This run uses the IHP SG13G2 PDK with a modified .lib file. The gates' delay, capacitance and power values were changed, so the results differ from those of the original IHP SG13G2. The other PDK files (.lef, .gds, wire RC) are unchanged.

==> config.mk <==
export PLATFORM = ihp-sg13g2
export DESIGN_NAME = operand_fetch
export DESIGN_NICKNAME = d
export VERILOG_FILES = /design/src/rtl/operand_pkg.sv /design/src/rtl/shifter.sv /design/src/rtl/operand_fetch.sv
export SDC_FILE = /design/constraint.sdc
export NUM_CORES = 1
export LEC_CHECK = 0
export BUFFER_PORTS_ARGS = -buffer_cell sg13g2_buf_2
export CAP_MARGIN = 40
export CORE_MARGIN = 25
export CORE_UTILIZATION = 50
export DETAILED_ROUTE_END_ITERATION = 8
export LIB_FILES = /design/modified/sg13g2_stdcell_typ_1p20V_25C.lib
export PLACE_DENSITY = 0.78
export SKIP_LAST_GASP = 1
export SYNTH_ARGS = -nofsm -noshare
export SYNTH_HDL_FRONTEND = slang
export SYNTH_SLANG_ARGS = --single-unit
==> constraint.sdc <==
create_clock -name clk -period 1.4 [get_ports clk]
set_input_delay 0.28 -clock clk [delete_from_list [all_inputs] [get_ports clk]]
set_output_delay 0.28 -clock clk [all_outputs]
set_load 0.01 [all_outputs]
==> src/rtl/operand_pkg.sv <==
// Shared constants and types for the operand fetch stage.
//   DATA_W / NREGS / ADDR_W : datapath width, register count, index width
//   shift_t                 : 1-bit shifter operation applied to Rm
//   fetch_state_t           : operand fetch FSM states
package operand_pkg;

    localparam int DATA_W = 16;
    localparam int NREGS  = 8;
    localparam int ADDR_W = 3;

    typedef enum logic [1:0] {
        SH_NONE = 2'b00,
        SH_LSL  = 2'b01,
        SH_LSR  = 2'b10,
        SH_ASR  = 2'b11
    } shift_t;

    typedef enum logic [1:0] {
        IDLE   = 2'b00,
        READ_A = 2'b01,
        READ_B = 2'b10,
        VALID  = 2'b11
    } fetch_state_t;

endpackage

==> src/rtl/shifter.sv <==
// Combinational 1-bit shifter on the B operand path.
//   in_i    : operand to shift
//   shift_i : SH_NONE pass, SH_LSL/SH_LSR zero fill, SH_ASR sign fill
//   out_o   : shifted operand
module shifter
    import operand_pkg::*;
(
    input  logic [DATA_W-1:0] in_i,
    input  shift_t            shift_i,
    output logic [DATA_W-1:0] out_o
);

    always_comb begin
        out_o = in_i;
        unique case (shift_i)
            SH_NONE: out_o = in_i;
            SH_LSL:  out_o = {in_i[DATA_W-2:0], 1'b0};
            SH_LSR:  out_o = {1'b0, in_i[DATA_W-1:1]};
            SH_ASR:  out_o = {in_i[DATA_W-1], in_i[DATA_W-1:1]};
            default: out_o = in_i;
        endcase
    end

endmodule

==> src/rtl/operand_fetch.sv <==
// Operand fetch stage in front of the ALU.
// Holds the 8x16 register file (written from writeback), and on an accepted
// request reads Rn (READ_A) then Rm (READ_B), shifts Rm, applies the A/B
// source muxes and presents the pair in VALID.
//
// Handshakes: a request transfers on a rising edge where req_valid and
// req_ready are both 1 (req_ready is 1 only in IDLE). An operand pair
// transfers on a rising edge where op_valid and op_ready are both 1
// (op_valid is 1 only in VALID). Ain/Bin/alu_op_out hold stable from the
// moment op_valid rises until that transfer, and keep their last values
// afterwards; consumers must qualify them with op_valid.
//
// Ports:
//   clk, rst_n                  : clock, asynchronous active-low reset
//   wr_en, wr_addr, wr_data     : register file write port (any state)
//   req_valid, req_ready        : request handshake
//   rn, rm, shift, asel, bsel,
//   sximm5, alu_op_in           : request fields, captured on accept
//   op_valid, op_ready          : operand handshake
//   Ain, Bin, alu_op_out        : operand pair presented to the ALU
//   state_o                     : current FSM state (debug)
module operand_fetch
    import operand_pkg::*;
(
    input  logic              clk,
    input  logic              rst_n,
    input  logic              wr_en,
    input  logic [ADDR_W-1:0] wr_addr,
    input  logic [DATA_W-1:0] wr_data,
    input  logic              req_valid,
    output logic              req_ready,
    input  logic [ADDR_W-1:0] rn,
    input  logic [ADDR_W-1:0] rm,
    input  logic [1:0]        shift,
    input  logic              asel,
    input  logic              bsel,
    input  logic [DATA_W-1:0] sximm5,
    input  logic [1:0]        alu_op_in,
    output logic              op_valid,
    input  logic              op_ready,
    output logic [DATA_W-1:0] Ain,
    output logic [DATA_W-1:0] Bin,
    output logic [1:0]        alu_op_out,
    output fetch_state_t      state_o
);

    fetch_state_t      state_q;
    logic [DATA_W-1:0] regs_q [NREGS];

    // request registers
    logic [ADDR_W-1:0] rn_q;
    logic [ADDR_W-1:0] rm_q;
    shift_t            shift_q;
    logic              asel_q;
    logic              bsel_q;
    logic [DATA_W-1:0] sximm5_q;
    logic [1:0]        op_q;

    // latched A operand and presented outputs
    logic [DATA_W-1:0] a_q;
    logic [DATA_W-1:0] ain_q;
    logic [DATA_W-1:0] bin_q;
    logic [1:0]        alu_op_q;

    logic [DATA_W-1:0] rd_a;
    logic [DATA_W-1:0] rd_b;
    logic [DATA_W-1:0] b_shifted;

    // Register file: a write lands on any edge regardless of FSM state.
    always_ff @(posedge clk or negedge rst_n) begin
        if (!rst_n) begin
            for (int i = 0; i < NREGS; i++) begin
                regs_q[i] <= '0;
            end
        end else if (wr_en) begin
            regs_q[wr_addr] <= wr_data;
        end
    end

    // Write-through: a write to the register being read in the same cycle
    // is seen by the read, so the operand never misses a just-retired value.
    assign rd_a = (wr_en && (wr_addr == rn_q)) ? wr_data : regs_q[rn_q];
    assign rd_b = (wr_en && (wr_addr == rm_q)) ? wr_data : regs_q[rm_q];

    shifter u_shifter (
        .in_i    (rd_b),
        .shift_i (shift_q),
        .out_o   (b_shifted)
    );

    // FSM plus request/operand capture. The B mux result is registered at the
    // READ_B edge, so the presented pair only changes on entry to VALID.
    always_ff @(posedge clk or negedge rst_n) begin
        if (!rst_n) begin
            state_q  <= IDLE;
            rn_q     <= '0;
            rm_q     <= '0;
            shift_q  <= SH_NONE;
            asel_q   <= 1'b0;
            bsel_q   <= 1'b0;
            sximm5_q <= '0;
            op_q     <= '0;
            a_q      <= '0;
            ain_q    <= '0;
            bin_q    <= '0;
            alu_op_q <= '0;
        end else begin
            unique case (state_q)
                IDLE: begin
                    if (req_valid) begin
                        rn_q     <= rn;
                        rm_q     <= rm;
                        shift_q  <= shift_t'(shift);
                        asel_q   <= asel;
                        bsel_q   <= bsel;
                        sximm5_q <= sximm5;
                        op_q     <= alu_op_in;
                        state_q  <= READ_A;
                    end
                end
                READ_A: begin
                    a_q     <= rd_a;
                    state_q <= READ_B;
                end
                READ_B: begin
                    ain_q    <= asel_q ? '0 : a_q;
                    bin_q    <= bsel_q ? sximm5_q : b_shifted;
                    alu_op_q <= op_q;
                    state_q  <= VALID;
                end
                VALID: begin
                    if (op_ready) begin
                        state_q <= IDLE;
                    end
                end
                default: state_q <= IDLE;
            endcase
        end
    end

    assign req_ready  = (state_q == IDLE);
    assign op_valid   = (state_q == VALID);
    assign Ain        = ain_q;
    assign Bin        = bin_q;
    assign alu_op_out = alu_op_q;
    assign state_o    = state_q;

endmodule
==> ihp-sg13g2_excerpts/config.mk <==
# Excerpt of ihp-sg13g2/config.mk
# The design's config.mk overrides what is set with ?=.
export DONT_USE_CELLS += \
sg13g2_lgcp_1 \
sg13g2_sighold \
sg13g2_slgcp_1 \
sg13g2_dfrbp_2
export IO_PLACER_V ?= Metal2
export IO_PLACER_H ?= Metal3
export CORE_MARGIN ?= 17.5
export PLACE_DENSITY ?= 0.65
export MIN_ROUTING_LAYER    ?= Metal2
export MAX_ROUTING_LAYER    ?= Metal5
==> ihp-sg13g2_excerpts/tech.lef <==
# Excerpt of ihp-sg13g2/lef/sg13g2_tech.lef
LAYER Metal1
  TYPE ROUTING ;
  DIRECTION HORIZONTAL ;
  PITCH 0.42 ;
  WIDTH 0.16 ;
END Metal1
LAYER Metal2
  TYPE ROUTING ;
  DIRECTION VERTICAL ;
  PITCH 0.48 ;
  WIDTH 0.20 ;
END Metal2
LAYER Metal3
  TYPE ROUTING ;
  DIRECTION HORIZONTAL ;
  PITCH 0.42 ;
  WIDTH 0.20 ;
END Metal3
LAYER Metal4
  TYPE ROUTING ;
  DIRECTION VERTICAL ;
  PITCH 0.48 ;
  WIDTH 0.20 ;
END Metal4
LAYER Metal5
  TYPE ROUTING ;
  DIRECTION HORIZONTAL ;
  PITCH 0.42 ;
  WIDTH 0.20 ;
END Metal5
# Excerpt of ihp-sg13g2/lef/sg13g2_stdcell.lef
SITE CoreSite
  CLASS CORE ;
  SIZE 0.48 BY 3.78 ;
END CoreSite
==> ihp-sg13g2_excerpts/setRC.tcl <==
# Excerpt of ihp-sg13g2/setRC.tcl
# kohm/um and pF/um, for estimates until the routed wires are extracted.
set_layer_rc -layer Metal2 -resistance 2.53519E-03 -capacitance 1.69121E-04
set_layer_rc -layer Metal3 -resistance 1.54329E-03 -capacitance 1.82832E-04
set_layer_rc -layer Metal4 -resistance 6.31424E-04 -capacitance 1.66454E-04
set_layer_rc -layer Metal5 -resistance 6.84051E-04 -capacitance 8.57431E-05
set_wire_rc -signal -resistance 2.07259E-03 -capacitance 1.73072E-04
set_wire_rc -clock -resistance 2.48603E-03 -capacitance 1.44812E-04
==> ihp-sg13g2_excerpts/modified/cells.lib <==
/* modified .lib: these are not the original PDK's values */
/* An excerpt, not the whole library; the values are the modified ones that the flow read. It holds,
   for a selection of cell families, the type with the most total area after synthesis of run 1.
   Some cells of the worst setup path after synthesis of run 1 are included. Some of that path's
   arcs have their delay table, with only the index points near the path's slews and loads. Where
   several tables fit an arc's edges, the slowest sets its delay; tables that set no delay on this
   path are left out. The other tables are samples, cut to their first index points. Everything else
   is left out. */
/* /design/modified/sg13g2_stdcell_typ_1p20V_25C.lib (modified) */
library (sg13g2_stdcell_typ_1p20V_25C) {
  delay_model : table_lookup;
  capacitive_load_unit (1,pf);
  leakage_power_unit : "1pW";
  time_unit : "1ns";
  voltage_unit : "1V";
  input_threshold_pct_fall : 50;
  input_threshold_pct_rise : 50;
  nom_voltage : 1.2;
  output_threshold_pct_fall : 50;
  output_threshold_pct_rise : 50;
  slew_lower_threshold_pct_fall : 20;
  slew_lower_threshold_pct_rise : 20;
  slew_upper_threshold_pct_fall : 80;
  slew_upper_threshold_pct_rise : 80;
  power_lut_template (POWER_7x7ds1) {
    variable_1 : input_transition_time;
    variable_2 : total_output_net_capacitance;
  }
  lu_table_template (TIMING_DELAY_7x7ds1) {
    variable_1 : input_net_transition;
    variable_2 : total_output_net_capacitance;
  }
  power_lut_template (passive_POWER_7x1ds1) {
    variable_1 : input_transition_time;
  }
  cell (sg13g2_a21oi_1) {
    area : 9.072;
    cell_leakage_power : 64.1071;
    pin (Y) {
      direction : "output";
      function : "!((A1*A2)+B1)";
    }
    pin (A1) {
      direction : "input";
      capacitance : 0.00403865;
    }
    pin (A2) {
      direction : "input";
      capacitance : 0.00408632;
    }
    pin (B1) {
      direction : "input";
      capacitance : 0.00385691;
    }
  }
  cell (sg13g2_a221oi_1) {
    area : 14.5152;
    pin (Y) {
      direction : "output";
      function : "!((A1*A2)+(B1*B2)+C1)";
      timing () {
        related_pin : "A2";
        timing_sense : negative_unate;
        timing_type : combinational;
        when : "(A1 * B1 * !B2 * !C1)";
        cell_rise (TIMING_DELAY_7x7ds1) {
          index_1 ("0.0186, 0.0966, 0.174");
          index_2 ("0.001, 0.0234, 0.039");
          values ( \
            "0.105573, 0.283268, 0.405403", \
            "0.13251, 0.311325, 0.433644", \
            "0.15081, 0.332168, 0.454681" \
          );
        }
      }
    }
    pin (A1) {
      direction : "input";
      capacitance : 0.00397518;
    }
    pin (A2) {
      direction : "input";
      capacitance : 0.00402331;
    }
    pin (B1) {
      direction : "input";
      capacitance : 0.00391887;
    }
    pin (B2) {
      direction : "input";
      capacitance : 0.00404759;
    }
    pin (C1) {
      direction : "input";
      capacitance : 0.00382691;
    }
  }
  cell (sg13g2_and3_1) {
    area : 12.7008;
    cell_leakage_power : 126.129;
    pin (X) {
      direction : "output";
      function : "(A*B*C)";
      timing () {
        related_pin : "A";
        timing_sense : positive_unate;
        timing_type : combinational;
        cell_rise (TIMING_DELAY_7x7ds1) {
          index_1 ("0.0186, 0.0966");
          index_2 ("0.001, 0.0234");
          values ( \
            "0.0719203, 0.132406", \
            "0.09736, 0.158254" \
          );
        }
      }
    }
    pin (A) {
      direction : "input";
      capacitance : 0.00263715;
    }
    pin (B) {
      direction : "input";
      capacitance : 0.00261499;
    }
    pin (C) {
      direction : "input";
      capacitance : 0.00262338;
    }
  }
  cell (sg13g2_buf_2) {
    area : 9.072;
    cell_leakage_power : 88.957;
    pin (X) {
      direction : "output";
      function : "A";
    }
    pin (A) {
      direction : "input";
      capacitance : 0.00335265;
    }
  }
  cell (sg13g2_buf_4) {
    area : 14.5152;
    pin (X) {
      direction : "output";
      function : "A";
      timing () {
        related_pin : "A";
        timing_sense : positive_unate;
        timing_type : combinational;
        cell_fall (TIMING_DELAY_7x7ds1) {
          index_1 ("0.0186, 0.0966, 0.174");
          index_2 ("0.001, 0.0936");
          values ( \
            "0.0549512, 0.111448", \
            "0.0878637, 0.145248", \
            "0.109582, 0.168802" \
          );
        }
      }
    }
    pin (A) {
      direction : "input";
      capacitance : 0.00473875;
    }
  }
  cell (sg13g2_buf_8) {
    area : 23.5872;
    pin (X) {
      direction : "output";
      function : "A";
      timing () {
        related_pin : "A";
        timing_sense : positive_unate;
        timing_type : combinational;
        cell_fall (TIMING_DELAY_7x7ds1) {
          index_1 ("0.0186, 0.0966");
          index_2 ("0.001, 0.1872");
          values ( \
            "0.0554759, 0.113154", \
            "0.0881742, 0.146917" \
          );
        }
      }
    }
    pin (A) {
      direction : "input";
      capacitance : 0.0109642;
    }
  }
  cell (sg13g2_dfrbpq_1) {
    area : 48.9888;
    cell_leakage_power : 326.73;
    pin (Q) {
      direction : "output";
      function : "IQ";
      timing () {
        related_pin : "CLK";
        timing_sense : non_unate;
        timing_type : rising_edge;
        cell_rise (TIMING_DELAY_7x7ds1) {
          index_1 ("0.0186, 0.0966");
          index_2 ("0.001, 0.0234, 0.039");
          values ( \
            "0.126613, 0.17946, 0.214546", \
            "0.157045, 0.210359, 0.245539" \
          );
        }
      }
    }
    pin (CLK) {
      direction : "input";
      capacitance : 0.00332362;
      internal_power () {
        rise_power (passive_POWER_7x1ds1) {
          index_1 ("0.0186, 0.0966, 0.174");
          values ( \
            "0.015576, 0.0150313, 0.0150685" \
          );
        }
      }
    }
    pin (D) {
      direction : "input";
      capacitance : 0.00170354;
    }
    pin (RESET_B) {
      direction : "input";
      capacitance : 0.00610399;
    }
    ff (IQ,IQN) {
      clear : "RESET_B'";
      clocked_on : "CLK";
      next_state : "D";
    }
  }
  cell (sg13g2_inv_1) {
    area : 5.4432;
    cell_leakage_power : 54.1828;
    pin (Y) {
      direction : "output";
      function : "!(A)";
      timing () {
        related_pin : "A";
        timing_sense : negative_unate;
        timing_type : combinational;
        cell_rise (TIMING_DELAY_7x7ds1) {
          index_1 ("0.0186, 0.0966");
          index_2 ("0.001, 0.0234, 0.039");
          values ( \
            "0.0148066, 0.0611258, 0.0922586", \
            "0.02868, 0.0917129, 0.124086" \
          );
        }
      }
    }
    pin (A) {
      direction : "input";
      capacitance : 0.00318287;
    }
  }
  cell (sg13g2_mux2_1) {
    area : 18.144;
    cell_leakage_power : 211.852;
    pin (X) {
      direction : "output";
      function : "(!S*A0)+(S*A1)";
      timing () {
        related_pin : "S";
        timing_sense : positive_unate;
        timing_type : combinational;
        when : "(!A0 * A1)";
        cell_fall (TIMING_DELAY_7x7ds1) {
          index_1 ("0.0186, 0.0966");
          index_2 ("0.001, 0.0234, 0.039");
          values ( \
            "0.090914, 0.146247, 0.176556", \
            "0.116525, 0.172049, 0.20267" \
          );
        }
      }
      internal_power () {
        related_pin : "S";
        rise_power (POWER_7x7ds1) {
          index_1 ("0.0186, 0.0966, 0.174");
          index_2 ("0.001, 0.0234, 0.039");
          values ( \
            "0.0127982, 0.0133349, 0.0133737", \
            "0.0126695, 0.0131789, 0.0132612", \
            "0.0126255, 0.0130351, 0.0131219" \
          );
        }
      }
    }
    pin (A0) {
      direction : "input";
      capacitance : 0.0030308;
    }
    pin (A1) {
      direction : "input";
      capacitance : 0.00314422;
    }
    pin (S) {
      direction : "input";
      capacitance : 0.00550484;
    }
  }
  cell (sg13g2_nand2_1) {
    area : 7.2576;
    cell_leakage_power : 79.6207;
    pin (Y) {
      direction : "output";
      function : "!(A*B)";
    }
    pin (A) {
      direction : "input";
      capacitance : 0.0032611;
    }
    pin (B) {
      direction : "input";
      capacitance : 0.00336528;
    }
  }
  cell (sg13g2_nand4_1) {
    area : 10.8864;
    pin (Y) {
      direction : "output";
      function : "!(A*B*C*D)";
      timing () {
        related_pin : "C";
        timing_sense : negative_unate;
        timing_type : combinational;
        cell_fall (TIMING_DELAY_7x7ds1) {
          index_1 ("0.0186, 0.0966");
          index_2 ("0.001, 0.0234");
          values ( \
            "0.0593923, 0.192835", \
            "0.07863, 0.215327" \
          );
        }
      }
    }
    pin (A) {
      direction : "input";
      capacitance : 0.00324426;
    }
    pin (B) {
      direction : "input";
      capacitance : 0.00340168;
    }
    pin (C) {
      direction : "input";
      capacitance : 0.00342285;
    }
    pin (D) {
      direction : "input";
      capacitance : 0.00338925;
    }
  }
  cell (sg13g2_nor2_1) {
    area : 7.2576;
    cell_leakage_power : 53.9003;
    pin (Y) {
      direction : "output";
      function : "!(A+B)";
      timing () {
        related_pin : "A";
        timing_sense : negative_unate;
        timing_type : combinational;
        cell_rise (TIMING_DELAY_7x7ds1) {
          index_1 ("0.0186, 0.0966");
          index_2 ("0.001, 0.0234, 0.039");
          values ( \
            "0.0469816, 0.193667, 0.29422", \
            "0.0734839, 0.228525, 0.329416" \
          );
        }
      }
    }
    pin (A) {
      direction : "input";
      capacitance : 0.00364882;
    }
    pin (B) {
      direction : "input";
      capacitance : 0.00350287;
    }
  }
  cell (sg13g2_o21ai_1) {
    area : 9.072;
    cell_leakage_power : 79.7832;
    pin (Y) {
      direction : "output";
      function : "!((A1+A2)*B1)";
      timing () {
        related_pin : "A1";
        timing_sense : negative_unate;
        timing_type : combinational;
        cell_fall (TIMING_DELAY_7x7ds1) {
          index_1 ("0.0966, 0.174");
          index_2 ("0.001, 0.0234, 0.039");
          values ( \
            "0.0863904, 0.208335, 0.285247", \
            "0.106065, 0.243432, 0.323383" \
          );
        }
      }
      internal_power () {
        related_pin : "B1";
        rise_power (POWER_7x7ds1) {
          index_1 ("0.0186, 0.0966");
          index_2 ("0.001, 0.0234");
          values ( \
            "0.00157079, 0.00204713", \
            "0.00142854, 0.00182821" \
          );
        }
      }
    }
    pin (A1) {
      direction : "input";
      capacitance : 0.00468645;
    }
    pin (A2) {
      direction : "input";
      capacitance : 0.00464343;
    }
    pin (B1) {
      direction : "input";
      capacitance : 0.00446139;
    }
  }
  cell (sg13g2_or2_1) {
    area : 9.072;
    cell_leakage_power : 54.0006;
    pin (X) {
      direction : "output";
      function : "(A+B)";
      timing () {
        related_pin : "A";
        timing_sense : positive_unate;
        timing_type : combinational;
        cell_rise (TIMING_DELAY_7x7ds1) {
          index_1 ("0.0186, 0.0966");
          index_2 ("0.001, 0.0234");
          values ( \
            "0.043966, 0.095426", \
            "0.0729537, 0.124822" \
          );
        }
      }
    }
    pin (A) {
      direction : "input";
      capacitance : 0.00288844;
    }
    pin (B) {
      direction : "input";
      capacitance : 0.00268763;
    }
  }
  cell (sg13g2_xnor2_1) {
    area : 14.5152;
    cell_leakage_power : 163.604;
    pin (Y) {
      direction : "output";
      function : "!(A^B)";
      timing () {
        related_pin : "A";
        timing_sense : non_unate;
        timing_type : combinational;
        cell_rise (TIMING_DELAY_7x7ds1) {
          index_1 ("0.0186, 0.0966");
          index_2 ("0.001, 0.0234");
          values ( \
            "0.041341, 0.141675", \
            "0.0622727, 0.166123" \
          );
        }
      }
    }
    pin (A) {
      direction : "input";
      capacitance : 0.00674615;
    }
    pin (B) {
      direction : "input";
      capacitance : 0.00610597;
    }
  }
}
# results with the modified .lib
Yosys cells after proc, flatten, opt, wreduce, memory -nomap -nowiden
Index checks and enable logic that the tools add are counted.

storage, ports and cells
  flip-flop bits (word level) = 208
  bits in writable memories = 0
  word-level logic and storage cells = 61
  ROM bits = 0
  bits in latches = 0
  memories kept = 0

cells by class
  equal/unequal tests = 10
  bitwise operators = 3
  magnitude comparators = 4
  div/mod/pow operators = 0
  multipliers = 0
  shift-type cells = 0
  mux-type cells = 17
  reduce and logical (&&, ||, !) cells = 7
  $add $sub $neg = 0

operator list
  operator            count
  $mux 16             9
  $bwmux 128          1
  $bmux 16 s3         2
  $pmux 16 s4         1
  $demux 16 s3        1
  $ge 4x4->1 const B  3
  $not 3->4           3
  $eq 2x2->1 const B  4
  $pmux 2 s4          1
  $eq 3x3->1          2
  $eq 2x1->1 const B  2
  $logic_not 2->1     2
  $lt 4x1->1 const B  1
  $mux 2              2
  $reduce_and 2->1    2
  $logic_and 1x1->1   3
  $ne 2x1->1 const B  1
  $ne 2x2->1 const B  1

Depth between registers and ports, before layout
Gate-level depths: netlist of run 1.

  depth in word-level cells = 7
  depth in mapped cells = 8
  depth with buffers taken out = 5

By module
From an unflattened synthesis of run 1, not the netlist that was laid out.

unflattened totals
  cells, all modules = 864
  area, all modules = 19664.5 um2

by module, submodules not included
  module         area an instance (um2)  sequential area each (um2)  cells each  times used
  operand_fetch  18944.2                 10189.7                     826         1
  shifter        720.3                   0.0                         38          1

Worst setup path after synthesis of run 1
Ideal clock, no wire load.

  kind = input -> register
  from = input wr_addr[0]
  to = register bin_q[11], in the netlist Bin[11]
  cell stages on the path = 7
  arrival time = 0.952 ns
  library setup time = 0.104 ns
  path slack = 0.344 ns
  cell sequence = buf_8 > xnor2_1 > nand4_1 > buf_4 > mux2_1 > a221oi_1 > o21ai_1

between the ends
  word-level cells in the longest chain between the ends = 5

RTL lines
  item                  RTL line              source
  start, declared       operand_fetch.sv:28   input logic [ADDR_W-1:0] wr_addr,
  $eq 3x3->1            operand_fetch.sv:83   assign rd_b = (wr_en && (wr_addr == rm_q)) ? wr_data : regs_q[rm_q];
  $logic_and 1x1->1     operand_fetch.sv:83
  $mux 16               operand_fetch.sv:83
  $pmux 16 s4           shifter.sv:15         unique case (shift_i)
  $mux 16               operand_fetch.sv:127  bin_q <= bsel_q ? sximm5_q : b_shifted;
  end signal, assigned  operand_fetch.sv:127
  end, declared         operand_fetch.sv:62   logic [DATA_W-1:0] bin_q;

Every way passes these cells.
A chain may end at the register's enable or synchronous reset.

Final worst setup path of run 1
  from = register rn_q[0]
  to = register a_q[9]

between the ends
  word-level cells in the longest chain between the ends = 5
  elaborated cells on any way between the ends = 7
  classes of those cells = 1 x eq/ne; 4 x mux; 1 x bitwise; 1 x reduce/logical

RTL lines
  item                                         RTL line              source
  start, declared                              operand_fetch.sv:51   logic [ADDR_W-1:0] rn_q;
  start signal, assigned                       operand_fetch.sv:111  rn_q <= rn;
  $not 3->4 (not written as such)              operand_fetch.sv:82   assign rd_a = (wr_en && (wr_addr == rn_q)) ? wr_data : regs_q[rn_q];
  $bmux 16 s3                                  operand_fetch.sv:82
  $mux 16 (not written as such) (2 in series)  operand_fetch.sv:82
  $mux 16 *                                    operand_fetch.sv:82
  end signal, assigned                         operand_fetch.sv:122  a_q <= rd_a;
  end, declared                                operand_fetch.sv:60   logic [DATA_W-1:0] a_q;

Mark *: on every way between the ends. The rest lies on a longest branch, timed or not. The select of a mux whose other input is x is not followed.

Cells and area after synthesis of run 1, for the excerpt's cell types
cells by type
  cell type         count  area of all instances (um2)
  dfrbpq_1          208    10189.7
  mux2_1            179    3247.8
  o21ai_1           71     644.1
  nand2_1           63     457.2
  a21oi_1           50     453.6
  buf_2             30     272.2
  buf_8             9      212.3
  nor2_1            23     166.9
  a221oi_1          9      130.6
  buf_4             8      116.1
  xnor2_1           6      87.1
  inv_1             10     54.4
  and3_1            3      38.1
  or2_1             4      36.3
  nand4_1           3      32.7
  other types (12)  183    3621.2
  all cells         859    19760.3

Slew, load and delay along the worst setup path after synthesis of run 1
Ideal clock, no wire load.

launch
  kind = input -> register
  input arrival = 0.2800 ns

arcs
  cell type  arc    edge in and out  slew at the input (ns)  load (pF)  cell delay (ns)
  buf_8      A->X   fall->fall       0.0000                  0.0330     0.0575
  xnor2_1    A->Y   fall->rise       0.0240                  0.0062     0.0660
  nand4_1    C->Y   rise->fall       0.0637                  0.0045     0.0919
  buf_4      A->X   fall->fall       0.0689                  0.0418     0.1013
  mux2_1     S->X   fall->fall       0.0416                  0.0080     0.1157
  a221oi_1   A2->Y  fall->rise       0.0416                  0.0048     0.1438
  o21ai_1    A1->Y  rise->fall       0.1163                  0.0017     0.0954

end of the path
  arrival time = 0.9518 ns
  required time = 1.2962 ns
  path slack = 0.3444 ns

# results with the modified .lib
==> results of run 1 <==
cell type report:
| class | count | area, um2 | area share, % |
|---|---|---|---|
| flip-flops and latches | 208 | 10200 | 45.4 |
| repair buffers | 247 | 2170 | 9.68 |
| inverters | 10 | 54.4 | 0.242 |
| clock buffers | 33 | 1390 | 6.18 |
| multi-input cells | 557 | 8650 | 38.5 |
worst max-delay path by stage:
stage	start	end	slack, ps	depth (start not counted)
finish	rn_q[0]$_DFFE_PN0P_	a_q[9]$_DFFE_PN0P_	130	7
global route	rn_q[0]$_DFFE_PN0P_	a_q[9]$_DFFE_PN0P_	60	7
CTS	rn_q[0]$_DFFE_PN0P_	a_q[9]$_DFFE_PN0P_	130	7
detailed placement	wr_addr[0]	a_q[9]$_DFFE_PN0P_	100	8
global placement	wr_addr[0]	a_q[10]$_DFFE_PN0P_	90	8
floorplan	wr_addr[0]	Bin[11]$_DFFE_PN0P_	340	7
flip-flops by register name, indices dropped and copies added, names as in the netlist, 3 cells and up:
signal and count:
regs_q 128, Ain 16, Bin 16, a_q 16, sximm5_q 16, rm_q 3
rn_q 3
kinds of logic (layout without fill, tap and decap cells):
| logic type | Yosys count | in the layout | synth area share [%] |
|---|---|---|---|
| flops | 208 | 208 | 51.6 |
| simple gates | 165 | 165 | 7.18 |
| xor+xnor | 6 | 6 | 0.441 |
| compound gates | 140 | 140 | 6.78 |
| buf+inv | 94 | 290 | 4.67 |
| mux | 246 | 246 | 29.4 |
metal layers:
layer   up-vias  global-route usage (%)  wire length (um)
Metal5        -                       0                 5
Metal4        2                  0.0420              1310
Metal3      215                    14.0             19000
Metal2     3665                    19.5             19600
Metal1     3771                       -                 -
cells in the final DEF (no fill, tap or decap), types with 9 or more instances in the layout:
cell type / synthesis / final
a221oi_1: 9 / 9
nand3b_1: 15 / 15
mux4_1: 67 / 67
buf_2: 30 / 120
a21oi_1: 50 / 50
nand2_1: 63 / 63
nand2b_1: 27 / 27
buf_16: 0 / 28
nor2_1: 23 / 23
buf_8: 9 / 11
mux2_1: 179 / 179
o21ai_1: 71 / 71
dfrbpq_1: 208 / 208
nor2b_1: 15 / 15
buf_1: 37 / 112
buf_4: 8 / 9
inv_1: 10 / 10
worst register-to-register path: cells and delay by family, from the launching register on:
kind | cells | stage delay, ps
AO/OA/AOI/OAI | 1 | 220
XOR/XNOR | 1 | 120
flip-flops | 1 | 320
buffers and inverters | 3 | 290
multiplexers | 1 | 120
AND/OR/NAND/NOR | 1 | 110
cells in the mapped netlist, types with 9 or more instances:
master | count | area share [%]
dfrbpq_1 | 208 | 52
nand3b_1 | 15 | 0.96
nor2_1 | 23 | 0.84
buf_1 | 37 | 1.4
nor2b_1 | 15 | 0.69
inv_1 | 10 | 0.28
buf_2 | 30 | 1.4
nand2b_1 | 27 | 1.2
buf_8 | 9 | 1.1
mux2_1 | 179 | 16
mux4_1 | 67 | 13
nand2_1 | 63 | 2.3
a21oi_1 | 50 | 2.3
a221oi_1 | 9 | 0.66
o21ai_1 | 71 | 3.3
where the power goes:
part	internal [mW]	switching (mW)	total (mW)
registers	14.8	1.04	15.9
clock network	2.59	1.98	4.57
logic	6.22	4.02	10.2
==> flow_summary.toml, run 1 <==
[timing]
fin_tns_setup_ps = 0
finalCritPeriodShare_pct = 90.7
period_needed_ps = 1270
drv_fanout = 0
setup_viol = 0
timing.fmax_mhz = 787
drv_slew = 0
whs_ps = 124
final_hold_viol_count = 0
fin_skew_ps = 7.84
fin_ws_ps = 130
slew_headroom_pct = 86.9
rsz0062_at_grt = "false"
worst_pin_slew_ps = 330

[synthesis]
ys.flop_type = "dfrbpq_1"
synth_nets = 911
syn_area_um2 = 19800
syn-instance-count = 859
synth-seq-area-share_pct = 51.6
ys_ff_latch = 208
ys_warn_count = 1
synth_cell_type_count = 27
syn_avg_cell_area_um2 = 23.0

[die]
n_tap_cell = 0
die_h_um = 249
core-area_um2 = 39000
row_count = 52
die-area_um2 = 61900
io_pins = 90
start_util_pct = 50.7
fp.dieW_um = 249

[worst_setup_path]
worstRegToRegCells = 7
cp_num_buf_inv = 3
path_cells = "xnor2_1 -> nand4_1 -> buf_4 -> buf_4 -> buf_1 -> o21ai_1 -> mux2_1"
cpMostUsedCell = "buf_4"
end_kind = "register"
cp_data_required_time_ps = 1590
arrival_ps = 1460
cpMaxStageDelayCell = "dfrbpq_1"
cpLargestDelayFamily = "flip-flops"
critPathMaxFanout = 8
crit_type = "register to register"
r2r_setup_slack_ps = 130
r2r-end = "a_q[9]$_DFFE_PN0P_"
rr_startpoint = "rn_q[0]$_DFFE_PN0P_"
max_stage_delay_ps = 320
startpoint_type = "register"

[clocking]
cts.htree.levels = 2
cts_root_buf = "buf_8"
cts_tree = "built"
max-clock-path-buffers = 3
clk_pin_slew_worst_paths_ps = 30
cts_buffers = 31
clkSinkCount = 208
cts_setup_buffers = 0
cts_resized = 0
hold_buffers = 0
clock_latency_ps = 290

[drt]
viasPerCell = 7.25
drt_iter0_drc = 503
postRouteWirelength_mm = 39.8
detail_route.wl_per_cell_um = 37.8
drt_pass1_iterations = 5
vias = 7653
drc_errors = 0
ant_nets = 0

[placed_design]
dp_hpwl_mm = 30.4
dpl.cell_count = 1022
preCtsSetupSlack_ps = 96.9
globalplace.congestion = 0.557
io_buffers = 89
place_area_um2 = 21100

[hold_path]
min_to = "state_o[1]$_DFFE_PN0P_"
hold_depth = 2
min-delay-path-class = "input port to register"
worstHoldStart = "op_ready"

[global_route]
grt_max_degree = 9
grt_use_total_pct = 8.23
grt_pass1_wl_mm = 58.8
globalRoute.totalOverflow = 0
antenna_found_initial = 0
grt_pass1_vias = 7846

[finish]
final_area_um2 = 22500
stdcell_count = 1055
area_delta_synth_final_pct = 13.6
layout-drive-gt1-share_pct = 16.0
fin_util_pct = 57.6
fill_cells = 1846
nNetsFinal = 1107
n_antenna_cell = 0

[power]
max-vdd-ir-drop_v = 0.0237
power.total_mw = 30.7
powerDensity_nw_per_um2 = 1370
power_leakage_nw = 1030

[outcome]
status = "finished, final reports clean"

[run]
maxCapViolations = 0
Power figures use the tool's default switching activity.
==> run 2: changes to the inputs <==
--- a/config.mk
+++ b/config.mk
@@ -11,7 +11,7 @@
 export CORE_UTILIZATION = 50
 export DETAILED_ROUTE_END_ITERATION = 8
 export LIB_FILES = /design/modified/sg13g2_stdcell_typ_1p20V_25C.lib
-export PLACE_DENSITY = 0.78
+export PLACE_DENSITY_LB_ADDON = 0.25
 export SKIP_LAST_GASP = 1
 export SYNTH_ARGS = -nofsm -noshare
 export SYNTH_HDL_FRONTEND = slang
# results with the modified .lib
==> run 2 against run 1 <==
Register-to-register slack worse by 30 ps. Sequential power hardly changed. Final cell count is 0.57% higher. Die area stayed put. Clock skew is 0.58 ps lower. Critical path depth stayed put. Clock-buffer cell count stayed put. Non-clock buffer count is 6 higher. Sequential share of layout area is 0.27 points lower. Utilization is 0.34 points higher. Worst hold slack better by 11 ps. Critical endpoint is now Bin[4]$_DFFE_PN0P_. Largest power group unchanged. Highest routed layer is now Metal4.
==> flow_summary.toml, run 2 (synthesis gave the netlist of run 1 again) <==
[global_route]
grt_use_total_pct = 8.42
grt_pass1_wl_mm = 60.2
grt_max_degree = 9
antenna_found_initial = 0
grt_pass1_vias = 8001
globalRoute.totalOverflow = 0

[outcome]
status = "finished, final reports clean"

[worst_setup_path]
worstRegToRegCells = 7
max_stage_delay_ps = 270
crit_type = "register to register"
cpMaxStageDelayCell = "dfrbpq_1"
cpLargestDelayFamily = "multiplexers"
rr_startpoint = "rm_q[2]$_DFFE_PN0P_"
cp_data_required_time_ps = 1580
r2r-end = "Bin[4]$_DFFE_PN0P_"
critPathMaxFanout = 8
end_kind = "register"
startpoint_type = "register"
arrival_ps = 1480
r2r_setup_slack_ps = 100
cp_num_buf_inv = 2
path_cells = "buf_8 -> buf_8 -> mux4_1 -> mux2_1 -> mux2_1 -> a221oi_1 -> a21oi_1"

[timing]
whs_ps = 135
fin_skew_ps = 7.25
slew_headroom_pct = 86.6
final_hold_viol_count = 0
fin_tns_setup_ps = 0
drv_slew = 0
setup_viol = 0
worst_pin_slew_ps = 336
rsz0062_at_grt = "false"
timing.fmax_mhz = 769
finalCritPeriodShare_pct = 92.9
fin_ws_ps = 98.8
period_needed_ps = 1300
drv_fanout = 0

[finish]
largest_reg_flops = 128
regArea_um2 = 10200
area_delta_synth_final_pct = 14.3
multi_input_area_um2 = 8650
fin_util_pct = 58.0
layout-drive-gt1-share_pct = 16.7
final_area_um2 = 22600
nNetsFinal = 1113
stdcell_count = 1061
final_cell_mix = "208 x dfrbpq_1, 179 x mux2_1, 124 x buf_2, 110 x buf_1, 71 x o21ai_1"
n_antenna_cell = 0
fill_cells = 1950
mostFrequentLayoutCell = "dfrbpq_1"
largest_register = "regs_q"

[clocking]
hold_buffers = 0
cts_root_buf = "buf_8"
cts_setup_buffers = 0
cts.htree.levels = 2
cts_resized = 0
clk_pin_slew_worst_paths_ps = 20
clkSinkCount = 208
max-clock-path-buffers = 3
cts_buffers = 31
cts_tree = "built"
clock_latency_ps = 280

[drt]
metal2_length_mm = 20.5
drt_iter0_drc = 443
vias = 7447
ant_nets = 0
detail_route.wl_per_cell_um = 37.5
drc_errors = 0
wl_metal3_mm = 18.5
drt_pass1_iterations = 4
viasPerCell = 7.02
wl_metal4_um = 788
postRouteWirelength_mm = 39.8

[placed_design]
io_buffers = 89
globalplace.congestion = 0.542
place_area_um2 = 21200
dp_hpwl_mm = 31.3
dpl.cell_count = 1028
preCtsSetupSlack_ps = 111

[die]
io_pins = 90
fp.dieW_um = 249
start_util_pct = 50.7
core-area_um2 = 39000
n_tap_cell = 0
die-area_um2 = 61900
row_count = 52
die_h_um = 249

[power]
max-vdd-ir-drop_v = 0.0310
powerDensity_nw_per_um2 = 1350
power_leakage_nw = 1010
power.total_mw = 30.6

[hold_path]
min_to = "state_o[1]$_DFFE_PN0P_"
worstHoldStart = "op_ready"
min-delay-path-class = "input port to register"
hold_depth = 2

[run]
maxCapViolations = 0
run 2: area by class of cell:
cell class | instances | share of cell area, %
inverters | 10 | 0.241
multi-input cells | 557 | 38.3
flip-flops and latches | 208 | 45.1
clock buffers | 33 | 6.15
repair buffers | 253 | 10.2
run 2: how the worst max path moves through the flow:
stage | startpoint | end | slack [ps] | cells past startpoint
final | rm_q[2]$_DFFE_PN0P_ | Bin[4]$_DFFE_PN0P_ | 100 | 7
after CTS | rm_q[1]$_DFFE_PN0P_ | Bin[1]$_DFFE_PN0P_ | 100 | 7
after detailed placement | rm_q[2]$_DFFE_PN0P_ | Bin[4]$_DFFE_PN0P_ | 110 | 7
after global placement | wr_en | regs_q[79]$_DFFE_PN0P_ | 120 | 6
after global routing | rm_q[0]$_DFFE_PN0P_ | Bin[0]$_DFFE_PN0P_ | 20 | 8
after floorplan | wr_addr[0] | Bin[11]$_DFFE_PN0P_ | 340 | 7
run 2: power breakdown:
group,total (mW),switching (mW),internal [mW]
clock network,4.56,1.97,2.59
registers,15.8,1.01,14.8
logic,10.2,3.97,6.22
total,30.6,6.96,23.6
run 2: layer usage:
layer	track usage, %	part of all wire (%)
Metal4	0.0840	2.0
Metal2	20.3	52
Metal5	0	0
Metal3	14.0	46
==> run 3: changes to the inputs <==
--- a/config.mk
+++ b/config.mk
@@ -8,7 +8,7 @@
 export BUFFER_PORTS_ARGS = -buffer_cell sg13g2_buf_2
 export CAP_MARGIN = 40
 export CORE_MARGIN = 25
-export CORE_UTILIZATION = 50
+export CORE_UTILIZATION = 33
 export DETAILED_ROUTE_END_ITERATION = 8
 export LIB_FILES = /design/modified/sg13g2_stdcell_typ_1p20V_25C.lib
 export PLACE_DENSITY_LB_ADDON = 0.25
# results with the modified .lib
==> run 3 against run 2 <==
Clock-buffer cell count did not move. Largest cell class unchanged. Clock skew up 0.51 ps. Critical path depth up 2. Worst setup slack improved by 3.1 ps.
==> flow_summary.toml, run 3 (synthesis gave the netlist of run 1 again) <==
[outcome]
status = "finished, final reports clean"

[worst_setup_path]
cpMostUsedCell = "buf_2"
end_kind = "register"
cp_data_required_time_ps = 1590
arrival_ps = 1490
cp_num_buf_inv = 4
max_stage_delay_ps = 230
crit_type = "register to register"
cpLargestDelayFamily = "buffers and inverters"
cpMaxStageDelayCell = "dfrbpq_1"
path_cells = "buf_2 -> xnor2_1 -> nand4_1 -> buf_4 -> buf_2 -> buf_1 -> and3_1 -> a221oi_1 -> a21oi_1"
startpoint_type = "register"
critPathMaxFanout = 8

[timing]
finalCritPeriodShare_pct = 92.7
setup_viol = 0
period_needed_ps = 1300
fin_tns_setup_ps = 0
drv_slew = 0
fin_skew_ps = 7.76
final_hold_viol_count = 0
worst_pin_slew_ps = 295
slew_headroom_pct = 88.3
fin_ws_ps = 102
drv_fanout = 0
timing.fmax_mhz = 770
rsz0062_at_grt = "false"

[drt]
postRouteWirelength_mm = 43.8
wl_metal3_mm = 21.1
vias = 7454
wl_metal4_um = 768
drt_pass1_iterations = 5
drt_iter0_drc = 426
viasPerCell = 6.99
detail_route.wl_per_cell_um = 41.1
metal2_length_mm = 22.0
drc_errors = 0
ant_nets = 0

[finish]
fin_util_pct = 38.4
area_delta_synth_final_pct = 14.8
nNetsFinal = 1119
mostFrequentLayoutCell = "dfrbpq_1"
largest_reg_flops = 128
n_antenna_cell = 0
largest_register = "regs_q"
multi_input_area_um2 = 8650
stdcell_count = 1067
final_cell_mix = "208 x dfrbpq_1, 179 x mux2_1, 123 x buf_2, 114 x buf_1, 71 x o21ai_1"
layout-drive-gt1-share_pct = 16.8
regArea_um2 = 10200
fill_cells = 3545

[placed_design]
dp_hpwl_mm = 34.4
globalplace.congestion = 0.503
preCtsSetupSlack_ps = 54.7
dpl.cell_count = 1034
io_buffers = 89

[clocking]
clkSinkCount = 208
cts_tree = "built"
cts_buffers = 31
clk_pin_slew_worst_paths_ps = 30
clock_latency_ps = 290
cts_root_buf = "buf_8"
max-clock-path-buffers = 3
cts_setup_buffers = 0
hold_buffers = 0
cts.htree.levels = 2

[power]
power_leakage_nw = 2140
powerDensity_nw_per_um2 = 1370
max-vdd-ir-drop_v = 0.0139

[global_route]
grt_pass1_wl_mm = 63.4
antenna_found_initial = 0
grt_pass1_vias = 8057
grt_max_degree = 9
grt_use_total_pct = 6.54
globalRoute.totalOverflow = 0

[die]
die-area_um2 = 86900
row_count = 64
core-area_um2 = 59000
die_h_um = 295
start_util_pct = 33.5
n_tap_cell = 0
io_pins = 90
fp.dieW_um = 295

[hold_path]
min-delay-path-class = "input port to register"

[run]
maxCapViolations = 0
-- run 3: layout make-up --
cell class | count | share of cell area (%)
inverters | 10 | 0.240
multi-input cells | 557 | 38.1
flip-flops and latches | 208 | 44.9
clock buffers | 33 | 6.12
repair buffers | 259 | 10.6
-- run 3: where the power goes --
group | total [mW] | switching (mW) | internal, mW
Sequential | 15.8 | 1.02 | 14.8
Combinational | 10.5 | 4.14 | 6.36
Clock | 4.62 | 2.03 | 2.59
Total | 31.0 | 7.20 | 23.8
-- run 3: final timing paths --
path | startpoint | endpoint | slack [ps] | depth (start not counted)
setup reg to reg | rm_q[2]$_DFFE_PN0P_ | Bin[2]$_DFFE_PN0P_ | 100 | 9
min in group asynchronous | rst_n | Ain[10]$_DFFE_PN0P_ | 350 | 2
hold / removal | op_ready | state_o[1]$_DFFE_PN0P_ | 120 | 2
hold reg to reg | Ain[0]$_DFFE_PN0P_ | Ain[0]$_DFFE_PN0P_ | 240 | 2
setup / recovery | rm_q[2]$_DFFE_PN0P_ | Bin[2]$_DFFE_PN0P_ | 100 | 9
max in group asynchronous | rst_n | regs_q[40]$_DFFE_PN0P_ | 630 | 3
-- run 3: routing by layer --
metal	share of wire, %	track usage, %
Metal5	0	0
Metal4	1.8	0.174
Metal3	48	11.2
Metal2	50	15.2
-- run 3: what timing repair did --
action                                  in CTS  in global routing
endpoints found under the hold margin        0                  0
resized for setup                            0                  1
endpoints found under the setup margin       0                  1
-- run 3: worst reg2reg max path, delay by kind of cell (launching register included) --
| family | cells | stage delay (ps) |
|---|---|---|
| buffers and inverters | 4 | 490 |
| AND/OR/NAND/NOR | 2 | 180 |
| AO/OA/AOI/OAI | 2 | 210 |
| flip-flops | 1 | 230 |
| XOR/XNOR | 1 | 90 |
-- run 3: stage by stage --
stage / cell area [um2] / power [mW] / hold WS [ps]
finish: 22700 / 31.0 / 125
global route: 22700 / 32.1 / 102
CTS: 22700 / 31.1 / 103
detailed placement: 21300 / 26.5 / 241
global placement: 21300 / 26.5 / 239
floorplan: 19800 / 23.8 / 236
